==> config.mk <==
export PLATFORM = ihp-sg13g2
export DESIGN_NAME = fetch_unit
export DESIGN_NICKNAME = d
export VERILOG_FILES = /design/src/rtl/fetch_pkg.sv /design/src/rtl/fetch_fifo.sv /design/src/rtl/fetch_unit.sv
export SDC_FILE = /design/constraint.sdc
export NUM_CORES = 1
export LEC_CHECK = 0
export ABC_CLOCK_PERIOD_IN_PS = 3950
export BUFFER_PORTS_ARGS = -buffer_cell sg13g2_buf_2
export CAP_MARGIN = 5
export CORE_MARGIN = 20
export CORE_UTILIZATION = 35
export DETAILED_ROUTE_END_ITERATION = 8
export PLACE_DENSITY = 0.6
export SETUP_SLACK_MARGIN = 0.02
export SLEW_MARGIN = 20
export SYNTH_ARGS = -nofsm -noshare
export SYNTH_HDL_FRONTEND = slang
export SYNTH_HIERARCHICAL = 1
export SYNTH_SLANG_ARGS = --single-unit
==> constraint.sdc <==
create_clock -name clk -period 3.95 [get_ports clk]
set_input_delay 0.395 -clock clk [delete_from_list [all_inputs] [get_ports clk]]
set_output_delay 0.395 -clock clk [all_outputs]
set_load 0.02 [all_outputs]
==> src/rtl/fetch_pkg.sv <==
// fetch_pkg: shared defaults and the instruction buffer entry type for the fetch unit.
package fetch_pkg;

    localparam logic [31:0] RESET_PC_DEFAULT   = 32'h0000_0000;
    localparam int unsigned FIFO_DEPTH_DEFAULT = 2;

    // One buffered instruction together with the address it was fetched from.
    typedef struct packed {
        logic [31:0] inst;
        logic [31:0] pc;
    } fetch_entry_t;

endpackage

==> src/rtl/fetch_fifo.sv <==
// fetch_fifo: small register-based instruction buffer with flush.
// Flush has priority over push/pop; a push into a full buffer is accepted only with a pop.
module fetch_fifo
    import fetch_pkg::*;
#(
    parameter int unsigned DEPTH = FIFO_DEPTH_DEFAULT
) (
    input  logic                       i_clk,
    input  logic                       i_reset,
    input  logic                       i_push,
    input  fetch_entry_t               i_wdata,
    input  logic                       i_pop,
    input  logic                       i_flush,
    output fetch_entry_t               o_rdata,
    output logic                       o_full,
    output logic                       o_empty,
    output logic [$clog2(DEPTH+1)-1:0] o_count
);

    localparam int unsigned AW = (DEPTH > 1) ? $clog2(DEPTH) : 1;
    localparam int unsigned CW = $clog2(DEPTH + 1);

    fetch_entry_t  r_mem [DEPTH];
    logic [AW-1:0] r_rd_ptr;
    logic [AW-1:0] r_wr_ptr;
    logic [CW-1:0] r_count;
    logic          w_push;
    logic          w_pop;

    function automatic logic [AW-1:0] ptr_inc(input logic [AW-1:0] p);
        return (p == AW'(DEPTH - 1)) ? '0 : p + 1'b1;
    endfunction

    assign w_pop   = i_pop && !o_empty;
    assign w_push  = i_push && (!o_full || w_pop);
    assign o_full  = (r_count == CW'(DEPTH));
    assign o_empty = (r_count == '0);
    assign o_count = r_count;
    assign o_rdata = r_mem[r_rd_ptr];

    // Storage, pointers and occupancy; clearing storage on reset keeps the head output at zero.
    always_ff @(posedge i_clk or posedge i_reset) begin
        if (i_reset) begin
            r_rd_ptr <= '0;
            r_wr_ptr <= '0;
            r_count  <= '0;
            for (int i = 0; i < int'(DEPTH); i++) begin
                r_mem[i] <= '0;
            end
        end else if (i_flush) begin
            r_rd_ptr <= '0;
            r_wr_ptr <= '0;
            r_count  <= '0;
        end else begin
            if (w_push) begin
                r_mem[r_wr_ptr] <= i_wdata;
                r_wr_ptr        <= ptr_inc(r_wr_ptr);
            end
            if (w_pop) begin
                r_rd_ptr <= ptr_inc(r_rd_ptr);
            end
            if (w_push && !w_pop) begin
                r_count <= r_count + 1'b1;
            end else if (!w_push && w_pop) begin
                r_count <= r_count - 1'b1;
            end
        end
    end

endmodule

==> src/rtl/fetch_unit.sv <==
// fetch_unit: in-order instruction fetch with a small buffer, redirect flush and response discard.
// Optional macro FETCH_MISALIGN_TRAP_EN adds a sticky misalign_trap output that halts fetching.
module fetch_unit
    import fetch_pkg::*;
#(
    parameter logic [31:0] RESET_PC   = RESET_PC_DEFAULT,
    parameter int unsigned FIFO_DEPTH = FIFO_DEPTH_DEFAULT
) (
    input  logic        clk,
    input  logic        reset,
    input  logic        redirect_valid,
    input  logic [31:0] redirect_pc,
    output logic        imem_req_valid,
    input  logic        imem_req_ready,
    output logic [31:0] imem_req_addr,
    input  logic        imem_rsp_valid,
    input  logic [31:0] imem_rsp_data,
    output logic        inst_valid,
    input  logic        inst_ready,
    output logic [31:0] inst,
    output logic [31:0] inst_pc
`ifdef FETCH_MISALIGN_TRAP_EN
    ,
    output logic        misalign_trap
`endif
);

    localparam int unsigned CW = $clog2(FIFO_DEPTH + 1);

    logic [31:0]   r_pc;
    logic [31:0]   r_rsp_pc;      // address of the next response that will be kept
    logic [CW-1:0] r_outstanding; // all in-flight requests, including those to discard
    logic [CW-1:0] r_discard;     // oldest in-flight requests whose responses are dropped
    logic [31:0]   w_redirect_pc;
    logic          w_trap;
    logic          w_req_fire;
    logic          w_rsp_drop;
    logic          w_push;
    logic          w_pop;
    logic          w_fifo_full;
    logic          w_fifo_empty;
    logic [CW-1:0] w_fifo_count;
    logic [CW-1:0] w_outstanding_d;
    logic [CW:0]   w_inflight;
    fetch_entry_t  w_wdata;
    fetch_entry_t  w_head;
    logic          w_unused;

`ifdef FETCH_MISALIGN_TRAP_EN
    logic r_trap;

    // Sticky trap on any misaligned redirect target; only reset clears it.
    always_ff @(posedge clk or posedge reset) begin
        if (reset) begin
            r_trap <= 1'b0;
        end else if (redirect_valid && (redirect_pc[1:0] != 2'b00)) begin
            r_trap <= 1'b1;
        end
    end

    assign w_redirect_pc = redirect_pc;
    assign w_trap        = r_trap;
    assign misalign_trap = r_trap;
    assign w_unused      = w_fifo_full;
`else
    assign w_redirect_pc = {redirect_pc[31:2], 2'b00};
    assign w_trap        = 1'b0;
    assign w_unused      = ^{w_fifo_full, redirect_pc[1:0]};
`endif

    // Occupancy plus in-flight requests bounds issue so every response always has a slot.
    assign w_inflight      = {1'b0, w_fifo_count} + {1'b0, r_outstanding};
    assign imem_req_valid  = !reset && !w_trap && (w_inflight < (CW + 1)'(FIFO_DEPTH));
    assign imem_req_addr   = r_pc;
    assign w_req_fire      = imem_req_valid && imem_req_ready;
    assign w_rsp_drop      = imem_rsp_valid && (r_discard != '0);
    assign w_push          = imem_rsp_valid && !w_rsp_drop && !redirect_valid;
    assign w_pop           = inst_valid && inst_ready && !redirect_valid;
    assign w_outstanding_d = r_outstanding + CW'(w_req_fire) - CW'(imem_rsp_valid);
    assign w_wdata         = '{inst: imem_rsp_data, pc: r_rsp_pc};

    assign inst_valid = !w_fifo_empty;
    assign inst       = w_head.inst;
    assign inst_pc    = w_head.pc;

    // Fetch PC, response address and request accounting; a redirect overrides everything else.
    always_ff @(posedge clk or posedge reset) begin
        if (reset) begin
            r_pc          <= RESET_PC;
            r_rsp_pc      <= RESET_PC;
            r_outstanding <= '0;
            r_discard     <= '0;
        end else begin
            r_outstanding <= w_outstanding_d;
            if (redirect_valid) begin
                r_pc      <= w_redirect_pc;
                r_rsp_pc  <= w_redirect_pc;
                r_discard <= w_outstanding_d;
            end else begin
                if (w_req_fire) begin
                    r_pc <= r_pc + 32'd4;
                end
                if (w_push) begin
                    r_rsp_pc <= r_rsp_pc + 32'd4;
                end
                if (w_rsp_drop) begin
                    r_discard <= r_discard - 1'b1;
                end
            end
        end
    end

    fetch_fifo #(
        .DEPTH (FIFO_DEPTH)
    ) u_fifo (
        .i_clk   (clk),
        .i_reset (reset),
        .i_push  (w_push),
        .i_wdata (w_wdata),
        .i_pop   (w_pop),
        .i_flush (redirect_valid),
        .o_rdata (w_head),
        .o_full  (w_fifo_full),
        .o_empty (w_fifo_empty),
        .o_count (w_fifo_count)
    );

endmodule

==> out/qor.txt, run 1 <==
Status -> complete, but fails checks
Failing checks -> fanout limit
Origin of the worst setup path -> u_fifo/o_count[1]
Most common cell after layout, fill and taps aside -> mux2_1
Critical Path Stages -> 8
Final Cell Area -> 20,270 sq um
Vias in the first global route -> 6,830
Post-synthesis xor/xnor area fraction -> 4.082%
Synth area leaders -> dfrbpq_1, mux2_1, xor2_1
Filler cells -> 2,892
Compound-gate portion of the synthesized area -> 2.239%
PwrDens -> 340.1 nW/um^2
Clock tree sinks -> 196
Top FF cell, synth -> dfrbpq_1
CP required -> 4200 ps
Metal3 usage -> 11.47%
Buf/Inv on CP -> 3
Gate power share -> 18.8%
Antenna violations before repair -> 0
Most frequent cells in the layout -> mux2_1, dfrbpq_1, buf_2
Metal4 Use GR -> 0%
Clock share of power -> 26.3%
Post-synthesis mux area share -> 24.16%
Bufs on Longest Clock Path -> 3
Hold Crit Depth -> 3
Critical-path top delay cell -> nor3_1
Share of cells above drive strength 1 -> 23.19%
CTS buffer count -> 49
Drt wl/cell -> 33.46 um
Syn_area_per_cell -> 23.36 sq um
First-pass GRT wire length -> 50,520 um
CTS tree -> built
Net Sw Frac -> 20.87%
Post-Route Setup TNS -> 0 ps
R2R Path End -> u_fifo/r_mem[4]
Fin crit period -> 2135 ps
Register area share after synthesis -> 55.11%
Least-Margin Pin Slew -> 815.1 ps
Worst Clk Skew -> 6.498 ps
Netlist Area Pre-Place -> 17,420 sq um
Initial cell density of the core -> 35.68%
Largest family of logic cells by synthesized area -> multiplexers
Placed Area -> 18,740 sq um
Pwr Total -> 6.892 mW
Io pins -> 168
Critical path, cell by cell -> nor2_1 -> inv_1 -> and3_1 -> nor2_1 -> nor3_1 -> buf_4 -> buf_2 -> mux2_1
Reg2reg start -> u_fifo/o_count[1]
P_leak -> 1918 nW
Post-synth top area share -> 55.11%
Largest net degree at the start of global routing -> 17
Clock-pin slew on the worst setup and hold paths -> 30 ps
Worst r2r path cells -> 8
CP max FO -> 8
Slew Limit Fails -> 0
Post-CTS setup buffers -> 0
Core area -> 48,830 sq um
R2R setup slack -> 1810 ps
Vias per cell -> 6.112
Worst hold slack -> 217.0 ps
Grt ovf -> 0
Area leader, netlist -> dfrbpq_1
GR Util All Layers -> 6.401%
Top cell by count, worst path -> nor2_1
CP startpoint kind -> register
Worst setup path end -> u_fifo/r_mem[4]
Cell Int Power -> 5.452 mW
Fmax -> 468.3 MHz
Fin crit share -> 54.06%
CP peak stage delay -> 640 ps
Gr busiest metal -> Metal2
P_sw -> 1.438 mW
Simple-gate portion of the synthesized area -> 9.185%
Synth unique cells -> 36
Drt drc -> 0
Resized Gates After CTS -> 0
Sequential fraction of design power -> 54.9%
Ys Warns -> 4
Final setup vio count -> 0
Endpoints failing hold -> 0
Die area -> 69,230 sq um
Clock Tree Root -> buf_8
Num tapcells -> 0
1st-iter DRT viols -> 220
Die width -> 263.1 um
Slew HR -> 67.49%
CTS hold repair buffers -> 0
Peak supply drop -> 3.035 mV
Critical path capture point type -> register
GRT Metal2 Usage -> 14.39%
#FFs+latches synth -> 196
WL final -> 33,330 um
Post-DP HPWL -> 26,170 um
Antenna fix cells -> 0
Htree depth -> 5
Max-fanout violation count -> 1
Kind of critical path -> register to register
Final antenna-violating net count -> 0
Pre-Repair DR Iteration Count -> 4
Finished Layout Cells -> 996
Routed vias -> 6,088
Max_cap viols -> 0
Layout overhead on the synthesized area -> 16.31%
Placed Cells -> 943
Top Family by Delay on Critical Path -> simple AND/OR/NAND/NOR gates
Post-Syn Instances -> 746
Port Buffer Count -> 163
Routability cong. -> 0.5527
Worst Path Arrival -> 2390 ps
Unrepaired setup endpoints after global routing -> false
Final Net Count -> 1,064
Hold Crit Class -> primary input to register
Die H -> 263.1 um
Number of cell rows -> 58
Clk Latency, worst-skew pair -> 370 ps
==> how the worst min path moves through the flow <==
stage                        endpoint              start
floorplan            r_outstanding[1]   r_outstanding[1]
global route         u_fifo/r_mem[55]  imem_rsp_data[23]
CTS                 u_fifo/r_mem[120]  imem_rsp_data[24]
global placement     r_outstanding[1]   r_outstanding[1]
finish              imem_req_addr[10]    redirect_pc[10]
detailed placement   r_outstanding[1]   r_outstanding[1]
==> kinds of logic (layout without fill, tap and decap cells) <==
family,after synthesis,after routing
other,1,6
AOI/OAI and AO/OA,37,37
xor gates and xnor gates,49,49
buffers and inverters,71,316
DFF,196,196
muxes,232,232
and+or+nand+nor,160,160
==> routing by layer <==
| metal | up-vias | wire length [um] |
|---|---|---|
| Metal4 | 0 | 227 |
| Metal3 | 43 | 16590 |
| Metal5 | - | 0 |
| Metal1 | 3299 | - |
| Metal2 | 2746 | 16510 |
==> cells in the mapped netlist (3+ instances only) <==
library cell and count:
nor4_2 6, nor2b_1 4, xnor2_1 22, nor2_1 24
nand3_1 17, buf_1 22, or2_1 6, a21o_1 3
nor3_2 3, and3_1 5, o21ai_1 5, buf_4 7
mux2_1 232, or4_1 3, dfrbpq_1 196, nor3_1 16
and2_1 9, buf_2 8, nor4_1 13, xor2_1 27
a221oi_1 7, and4_1 6, nand2_1 23, nand2b_1 4
buf_8 8, nand4_1 16, inv_1 20, a21oi_1 21
buf_16 6
==> stage by stage <==
step                setup slack (ps)  utilization (%)
floorplan                       1091                -
global placement                1396            38.38
detailed placement              1392            38.38
CTS                             1722            41.50
global route                    1617            41.50
finish                          1815            41.50
==> flip-flops by register name, indices dropped and copies added (netlist names) <==
signal           count
imem_req_addr       30
r_discard            2
r_outstanding        2
r_rsp_pc            30
u_fifo/o_count       2
u_fifo/r_mem       128
u_fifo/r_rd_ptr      1
u_fifo/r_wr_ptr      1
==> worst register-to-register path, delay by kind of cell (launching register included) <==
| family | cells | stage delay (ps) |
|---|---|---|
| buffers and inverters | 3 | 580 |
| DFF | 1 | 260 |
| muxes | 1 | 190 |
| and+or+nand+nor | 4 | 1000 |
==> power groups by stage <==
stage	combinational [mW]	clock, mW	sequential (mW)
after floorplan	0.886	0	3.76
after global placement	1.32	0	3.80
after detailed placement	1.33	0	3.82
after CTS	1.34	1.85	3.79
after global routing	1.42	1.93	3.84
final	1.29	1.81	3.79
==> layout make-up <==
cell class / instances / area [sq um] / area share [%]
multi-input cells: 478 / 6911 / 34.10
tie cells: 6 / 43.55 / 0.2149
inverters: 20 / 108.9 / 0.5372
repair buffers: 243 / 2074 / 10.23
clock inverters: 4 / 21.77 / 0.1074
clock buffers: 49 / 1504 / 7.422
flip-flops and latches: 196 / 9602 / 47.38
Power figures use the tool's default switching activity.
==> inputs of run 2 (changes only) <==
--- a/config.mk
+++ b/config.mk
@@ -5,13 +5,13 @@
 export SDC_FILE = /design/constraint.sdc
 export NUM_CORES = 1
 export LEC_CHECK = 0
-export ABC_CLOCK_PERIOD_IN_PS = 3950
+export ABC_CLOCK_PERIOD_IN_PS = 1800
 export BUFFER_PORTS_ARGS = -buffer_cell sg13g2_buf_2
 export CAP_MARGIN = 5
 export CORE_MARGIN = 20
 export CORE_UTILIZATION = 35
 export DETAILED_ROUTE_END_ITERATION = 8
-export PLACE_DENSITY = 0.6
+export PLACE_DENSITY = 0.63
 export SETUP_SLACK_MARGIN = 0.02
 export SLEW_MARGIN = 20
 export SYNTH_ARGS = -nofsm -noshare
==> constraint.sdc (replaced) <==
create_clock -name clk -period 1.8 [get_ports clk]
set_input_delay 0.18 -clock clk [delete_from_list [all_inputs] [get_ports clk]]
set_output_delay 0.18 -clock clk [all_outputs]
set_load 0.02 [all_outputs]
==> run 2 against run 1 <==
The run still ends with fanout limit unresolved. Combinational power increased by 130%. Clock-buffer cell count unchanged. Worst hold slack got worse by 200 ps. Critical path type is now register to output port. Highest routed layer unchanged.
==> out/qor.txt, run 2 (same netlist as run 1, synthesis figures left out) <==
Failing checks -> fanout limit (unchanged)
Io pins -> 168 (unchanged)
Htree depth -> 5 (unchanged)
Grt ovf -> 0 (unchanged)
Max_cap viols -> 0 (unchanged)
Final worst-path setup slack -> 221.2 ps (was 1815 ps)
Buf/Inv on CP -> 3 (unchanged)
CTS tree -> built (unchanged)
Fmax -> 633.4 MHz
Drt wl/cell -> 31.61 um (was 33.46 um)
R2R setup slack -> 230 ps (was 1810 ps)
P_leak -> 1880 nW (was 1918 nW)
Most common cell after layout, fill and taps aside -> mux2_1 (unchanged)
Final setup vio count -> 0 (unchanged)
CP peak stage delay -> 310 ps (was 640 ps)
Num tapcells -> 0 (unchanged)
Clock tree sinks -> 196 (unchanged)
Biggest register -> u_fifo/r_mem (unchanged)
Top Family by Delay on Critical Path -> buffers and inverters (was simple AND/OR/NAND/NOR gates)
Peak supply drop -> 5.748 mV (was 3.035 mV)
Top cell by count, worst path -> buf_1 (was nor2_1)
CP max FO -> 8 (unchanged)
Share of cells above drive strength 1 -> 23.64% (was 23.19%)
Final Net Count -> 1,134 (was 1,064)
Core area -> 48,830 sq um (unchanged)
CTS buffer count -> 49 (unchanged)
1st-iter DRT viols -> 271 (was 220)
WL final -> 33,690 um (was 33,330 um)
Initial cell density of the core -> 35.68% (unchanged)
Worst Clk Skew -> 6.336 ps (was 6.498 ps)
Routability cong. -> 0.5329 (was 0.5527)
Unrepaired setup endpoints after global routing -> false (unchanged)
Bufs on Longest Clock Path -> 3 (unchanged)
Endpoints failing hold -> 0 (unchanged)
Hold Crit Class -> primary input to register (unchanged)
Vias in the first global route -> 6,969 (was 6,830)
Dpl ws -> 243.7 ps (was 1392 ps)
Antenna violations before repair -> 0 (unchanged)
Post-Route Setup TNS -> 0 ps (unchanged)
Resized Gates After CTS -> 0 (unchanged)
Critical path, cell by cell -> buf_1 -> buf_1 -> mux2_1 -> buf_2 (was nor2_1 -> inv_1 -> and3_1 -> nor2_1 -> nor3_1 -> buf_4 -> buf_2 -> mux2_1)
Fin crit share -> 87.71%
Final Cell Area -> 21,380 sq um (was 20,270 sq um)
Placed Area -> 18,940 sq um (was 18,740 sq um)
Largest net degree at the start of global routing -> 17 (unchanged)
Max-fanout violation count -> 1 (unchanged)
Critical path capture point type -> output port (was register)
First-pass GRT wire length -> 50,600 um (was 50,520 um)
Most frequent cells in the layout -> mux2_1, dfrbpq_1, buf_2 (unchanged)
Routed vias -> 6,249 (was 6,088)
Clock Tree Root -> buf_8 (unchanged)
PwrDens -> 712.0 nW/um^2 (was 340.1 nW/um^2)
Final antenna-violating net count -> 0 (unchanged)
Status -> complete, but fails checks (unchanged)
Die width -> 263.1 um (unchanged)
Number of cell rows -> 58 (unchanged)
CP required -> 1620 ps (was 4200 ps)
Critical-path top delay cell -> dfrbpq_1 (was nor3_1)
Slew HR -> 88.44% (was 67.49%)
Die area -> 69,230 sq um (unchanged)
Kind of critical path -> register to output port (was register to register)
Number of flip-flops in the largest register -> 128 (unchanged)
Port Buffer Count -> 163 (unchanged)
GR Util All Layers -> 6.397% (was 6.401%)
Slew Limit Fails -> 0 (unchanged)
Vias per cell -> 5.862 (was 6.112)
Post-DP HPWL -> 26,140 um (was 26,170 um)
Clk Latency, worst-skew pair -> 370 ps (about the same)
Drt drc -> 0 (unchanged)
Least-Margin Pin Slew -> 289.7 ps (was 815.1 ps)
Fin crit period -> 1579 ps
Layout overhead on the synthesized area -> 22.70% (was 16.31%)
Pre-Repair DR Iteration Count -> 4 (unchanged)
Post-CTS setup buffers -> 0 (unchanged)
Antenna fix cells -> 0 (unchanged)
Die H -> 263.1 um (unchanged)
CP startpoint kind -> register (unchanged)
Clock-pin slew on the worst setup and hold paths -> 30 ps (about the same)
Worst Path Arrival -> 1400 ps (was 2390 ps)
-- run 2: cell types whose count changed in the layout (fill, tap and decap cells not counted) --
cell / previous run / this run
dlygate4sd3_1: 0 / 56
buf_2: 167 / 181
buf_1: 75 / 69
buf_4: 1 / 4
buf_8: 33 / 36
inv_1: 24 / 23
inv_2: 0 / 1
-- run 2: cell type report --
| cell class | instances | area [sq um] |
|---|---|---|
| Fill cell | 2792 | 27450 |
| Sequential cell | 196 | 9602 |
| Multi-Input combinational cell | 478 | 6911 |
| Timing Repair Buffer | 313 | 3186 |
| Clock buffer | 49 | 1504 |
| Inverter | 20 | 110.7 |
| Tie cell | 6 | 43.55 |
| Clock inverter | 4 | 21.77 |
-- run 2: power by group --
group | switching [mW] | total (mW) | internal [mW]
sequential | 0.528 | 8.30 | 7.78
combinational | 1.32 | 2.95 | 1.62
clock | 1.32 | 3.97 | 2.64
total | 3.17 | 15.2 | 12.0
-- run 2: worst min-delay path, cell delays in order --
cell and delay (ps):
buf_2 80, inv_1 40, a21oi_1 60
-- run 2: path summary, 6_finish.rpt --
| check | cells past startpoint | end | start |
|---|---|---|---|
| max | 4 | inst[11] | u_fifo/r_rd_ptr |
| min | 3 | r_rsp_pc[6] | redirect_pc[6] |
| max reg2reg | 8 | u_fifo/r_mem[107] | u_fifo/o_count[1] |
| min reg2reg | 1 | u_fifo/r_mem[80] | u_fifo/r_mem[80] |
| max in group asynchronous | 5 | u_fifo/r_mem[77] | reset |
| min in group asynchronous | 2 | u_fifo/r_mem[67] | reset |
-- run 2: timing repair --
| action | in CTS | in global routing |
|---|---|---|
| hold buffers | 55 | 1 |
| endpoints found under the hold margin | 100 | 1 |
| setup endpoints to repair | 0 | 0 |
-- run 2: routing by layer --
layer	vias up	global-route usage [%]	wire, um
Metal1	3448	-	-
Metal2	2775	14.99	17420
Metal3	26	10.99	16120
Metal4	0	0	150
Metal5	-	0	0
-- run 2: metrics by stage --
step	power [mW]	cells	utilization [%]	hold WS, ps
6_report	15.22	1066	43.78	18.79
5_1_grt	15.86	1066	43.78	4.157
4_1_cts	15.38	1065	43.75	1.503
3_5_place_dp	11.30	957	38.79	306.4
3_3_place_gp	11.24	957	38.79	307.7
2_1_floorplan	10.17	751	-	276.7
==> inputs of run 3 (changes only) <==
--- a/config.mk
+++ b/config.mk
@@ -8,7 +8,7 @@
 export ABC_CLOCK_PERIOD_IN_PS = 1800
 export BUFFER_PORTS_ARGS = -buffer_cell sg13g2_buf_2
 export CAP_MARGIN = 5
-export CORE_MARGIN = 20
+export CORE_MARGIN = 22
 export CORE_UTILIZATION = 35
 export DETAILED_ROUTE_END_ITERATION = 8
 export PLACE_DENSITY = 0.63
==> run 3 against run 2 <==
The run still ends with fanout limit unresolved. Sequential share of layout area down 0.087 points. Total power grew 0.25%. Worst hold slack gained 0.58 ps. Critical path depth increased by 5. Sequential power about the same. Via count grew 2.0%. Non-clock buffer count increased by 6. Critical endpoint is now u_fifo/r_mem[51]. Largest power group unchanged.
==> out/qor.txt, run 3 (same netlist as run 1, synthesis figures left out) <==
Vias per cell -> 5.943 (was 5.862)
WL final -> 34,670 um (was 33,690 um)
Io pins -> 168 (unchanged)
Finished Layout Cells -> 1,072 (was 1,066)
Filler cells -> 2,816 (was 2,792)
P_leak -> 1877 nW (was 1880 nW)
Kind of critical path -> primary input to register (was register to output port)
Clock Tree Root -> buf_8 (unchanged)
Vias in the first global route -> 7,156 (was 6,969)
Final antenna-violating net count -> 0 (unchanged)
Final setup vio count -> 0 (unchanged)
Peak supply drop -> 6.659 mV (was 5.748 mV)
Most common cell after layout, fill and taps aside -> mux2_1 (unchanged)
Initial cell density of the core -> 35.68% (unchanged)
Worst hold slack -> 19.37 ps (was 18.79 ps)
Final core utilization -> 43.87% (was 43.78%)
CP startpoint kind -> primary input (was register)
Dpl ws -> 78.55 ps (was 243.7 ps)
Clock tree sinks -> 196 (unchanged)
Post-Route Setup TNS -> 0 ps (unchanged)
Clk Latency, worst-skew pair -> 370 ps (about the same)
Routed vias -> 6,371 (was 6,249)
Pre-Repair DR Iteration Count -> 4 (unchanged)
Placed Area -> 18,980 sq um (was 18,940 sq um)
Least-Margin Pin Slew -> 400.6 ps (was 289.7 ps)
Die area -> 71,350 sq um (was 69,230 sq um)
Final worst-path setup slack -> 169.9 ps (was 221.2 ps)
PwrDens -> 712.3 nW/um^2 (was 712.0 nW/um^2)
Biggest register -> u_fifo/r_mem (unchanged)
GR Util All Layers -> 6.399% (was 6.397%)
Placed Cells -> 963 (was 957)
Clock-pin slew on the worst setup and hold paths -> 30 ps (about the same)
Hold Crit Class -> primary input to register (unchanged)
CTS tree -> built (unchanged)
FF/Latch Area -> 9602 sq um (unchanged)
Num tapcells -> 0 (unchanged)
Final Net Count -> 1,140 (was 1,134)
CTS buffer count -> 49 (unchanged)
Drt wl/cell -> 32.34 um (was 31.61 um)
Worst Path Arrival -> 1880 ps (was 1400 ps)
Metal4 routed WL -> 159 um (was 150 um)
Max_cap viols -> 0 (unchanged)
Port Buffer Count -> 163 (unchanged)
Routability cong. -> 0.5503 (was 0.5329)
Share of cells above drive strength 1 -> 22.95% (was 23.64%)
Fmax -> 613.5 MHz (was 633.4 MHz)
Routed Metal2 length -> 17,630 um (was 17,420 um)
Core area -> 48,830 sq um (unchanged)
Bufs on Longest Clock Path -> 3 (unchanged)
1st-iter DRT viols -> 215 (was 271)
First-pass GRT wire length -> 52,380 um (was 50,600 um)
Failing checks -> fanout limit (unchanged)
Max-fanout violation count -> 1 (unchanged)
Pwr Total -> 15.26 mW (was 15.22 mW)
Die H -> 267.1 um (was 263.1 um)
CP max FO -> 8 (unchanged)
Number of cell rows -> 58 (unchanged)
Metal3 Wirelength -> 16,880 um (was 16,120 um)
Layout overhead on the synthesized area -> 22.94% (was 22.70%)
Number of flip-flops in the largest register -> 128 (unchanged)
Fin crit share -> 90.56% (was 87.71%)
Most frequent cells in the layout -> mux2_1, dfrbpq_1, buf_2 (unchanged)
Antenna fix cells -> 0 (unchanged)
Unrepaired setup endpoints after global routing -> false (unchanged)
Slew HR -> 84.02% (was 88.44%)
Slew Limit Fails -> 0 (unchanged)
Drt drc -> 0 (unchanged)
Htree depth -> 5 (unchanged)
Largest net degree at the start of global routing -> 17 (unchanged)
Endpoints failing hold -> 0 (unchanged)
Critical path capture point type -> register (was output port)
Antenna violations before repair -> 0 (unchanged)
Post-DP HPWL -> 27,080 um (was 26,140 um)
Final Cell Area -> 21,420 sq um (was 21,380 sq um)
Worst Clk Skew -> 7.426 ps (was 6.336 ps)
Grt ovf -> 0 (unchanged)
Fin crit period -> 1630 ps (was 1579 ps)
Status -> complete, but fails checks (unchanged)
Die width -> 267.1 um (was 263.1 um)
Multi-input combinational cell area -> 6911 sq um (unchanged)
CP required -> 2050 ps (was 1620 ps)
run 3: area by class of cell:
cell class	count	area share, %
sequential	196	44.82
multi-input combinational	478	32.26
timing repair buffer	319	15.07
clock buffer	49	7.022
inverter	20	0.5167
tie	6	0.2033
clock inverter	4	0.1016
run 3: final timing paths:
kind	startpoint	to	slack [ps]	cells past startpoint
worst max register to register	u_fifo/o_count[1]	u_fifo/r_mem[51]	200	8
worst min register to register	r_outstanding[1]	r_outstanding[1]	310	1
worst max-delay path	redirect_valid	u_fifo/r_mem[51]	170	9
max in group asynchronous	reset	u_fifo/r_mem[19]	1060	5
worst min-delay path	redirect_pc[31]	r_rsp_pc[31]	20	3
min in group asynchronous	reset	u_fifo/r_mem[55]	210	3
run 3: where the power goes:
part / total (mW) / internal, mW / switching [mW]
Sequential: 8.31 / 7.78 / 0.536
Combinational: 2.95 / 1.63 / 1.32
Clock: 3.99 / 2.64 / 1.35
run 3: timing repair:
item	4_1_cts	5_1_grt
setup buffers	0	0
hold buffers	53	3
setup endpoints to repair	0	16
resized for setup	0	2
hold endpoints to repair	96	3
run 3: routing by layer:
metal | track usage [%] | up-vias | share of wire, %
Metal5 | 0 | - | 0
Metal3 | 11.09 | 31 | 49
Metal4 | 0 | 0 | 0.46
Metal2 | 14.86 | 2880 | 51
Metal1 | - | 3460 | -
run 3: critical path: stages:
cell and delay, ps:
dlygate4sd3_1 360, buf_2 120, inv_1 90, and3_1 210, nor2_1 70, nor3_1 200, buf_2 210, buf_1 220
mux2_1 210
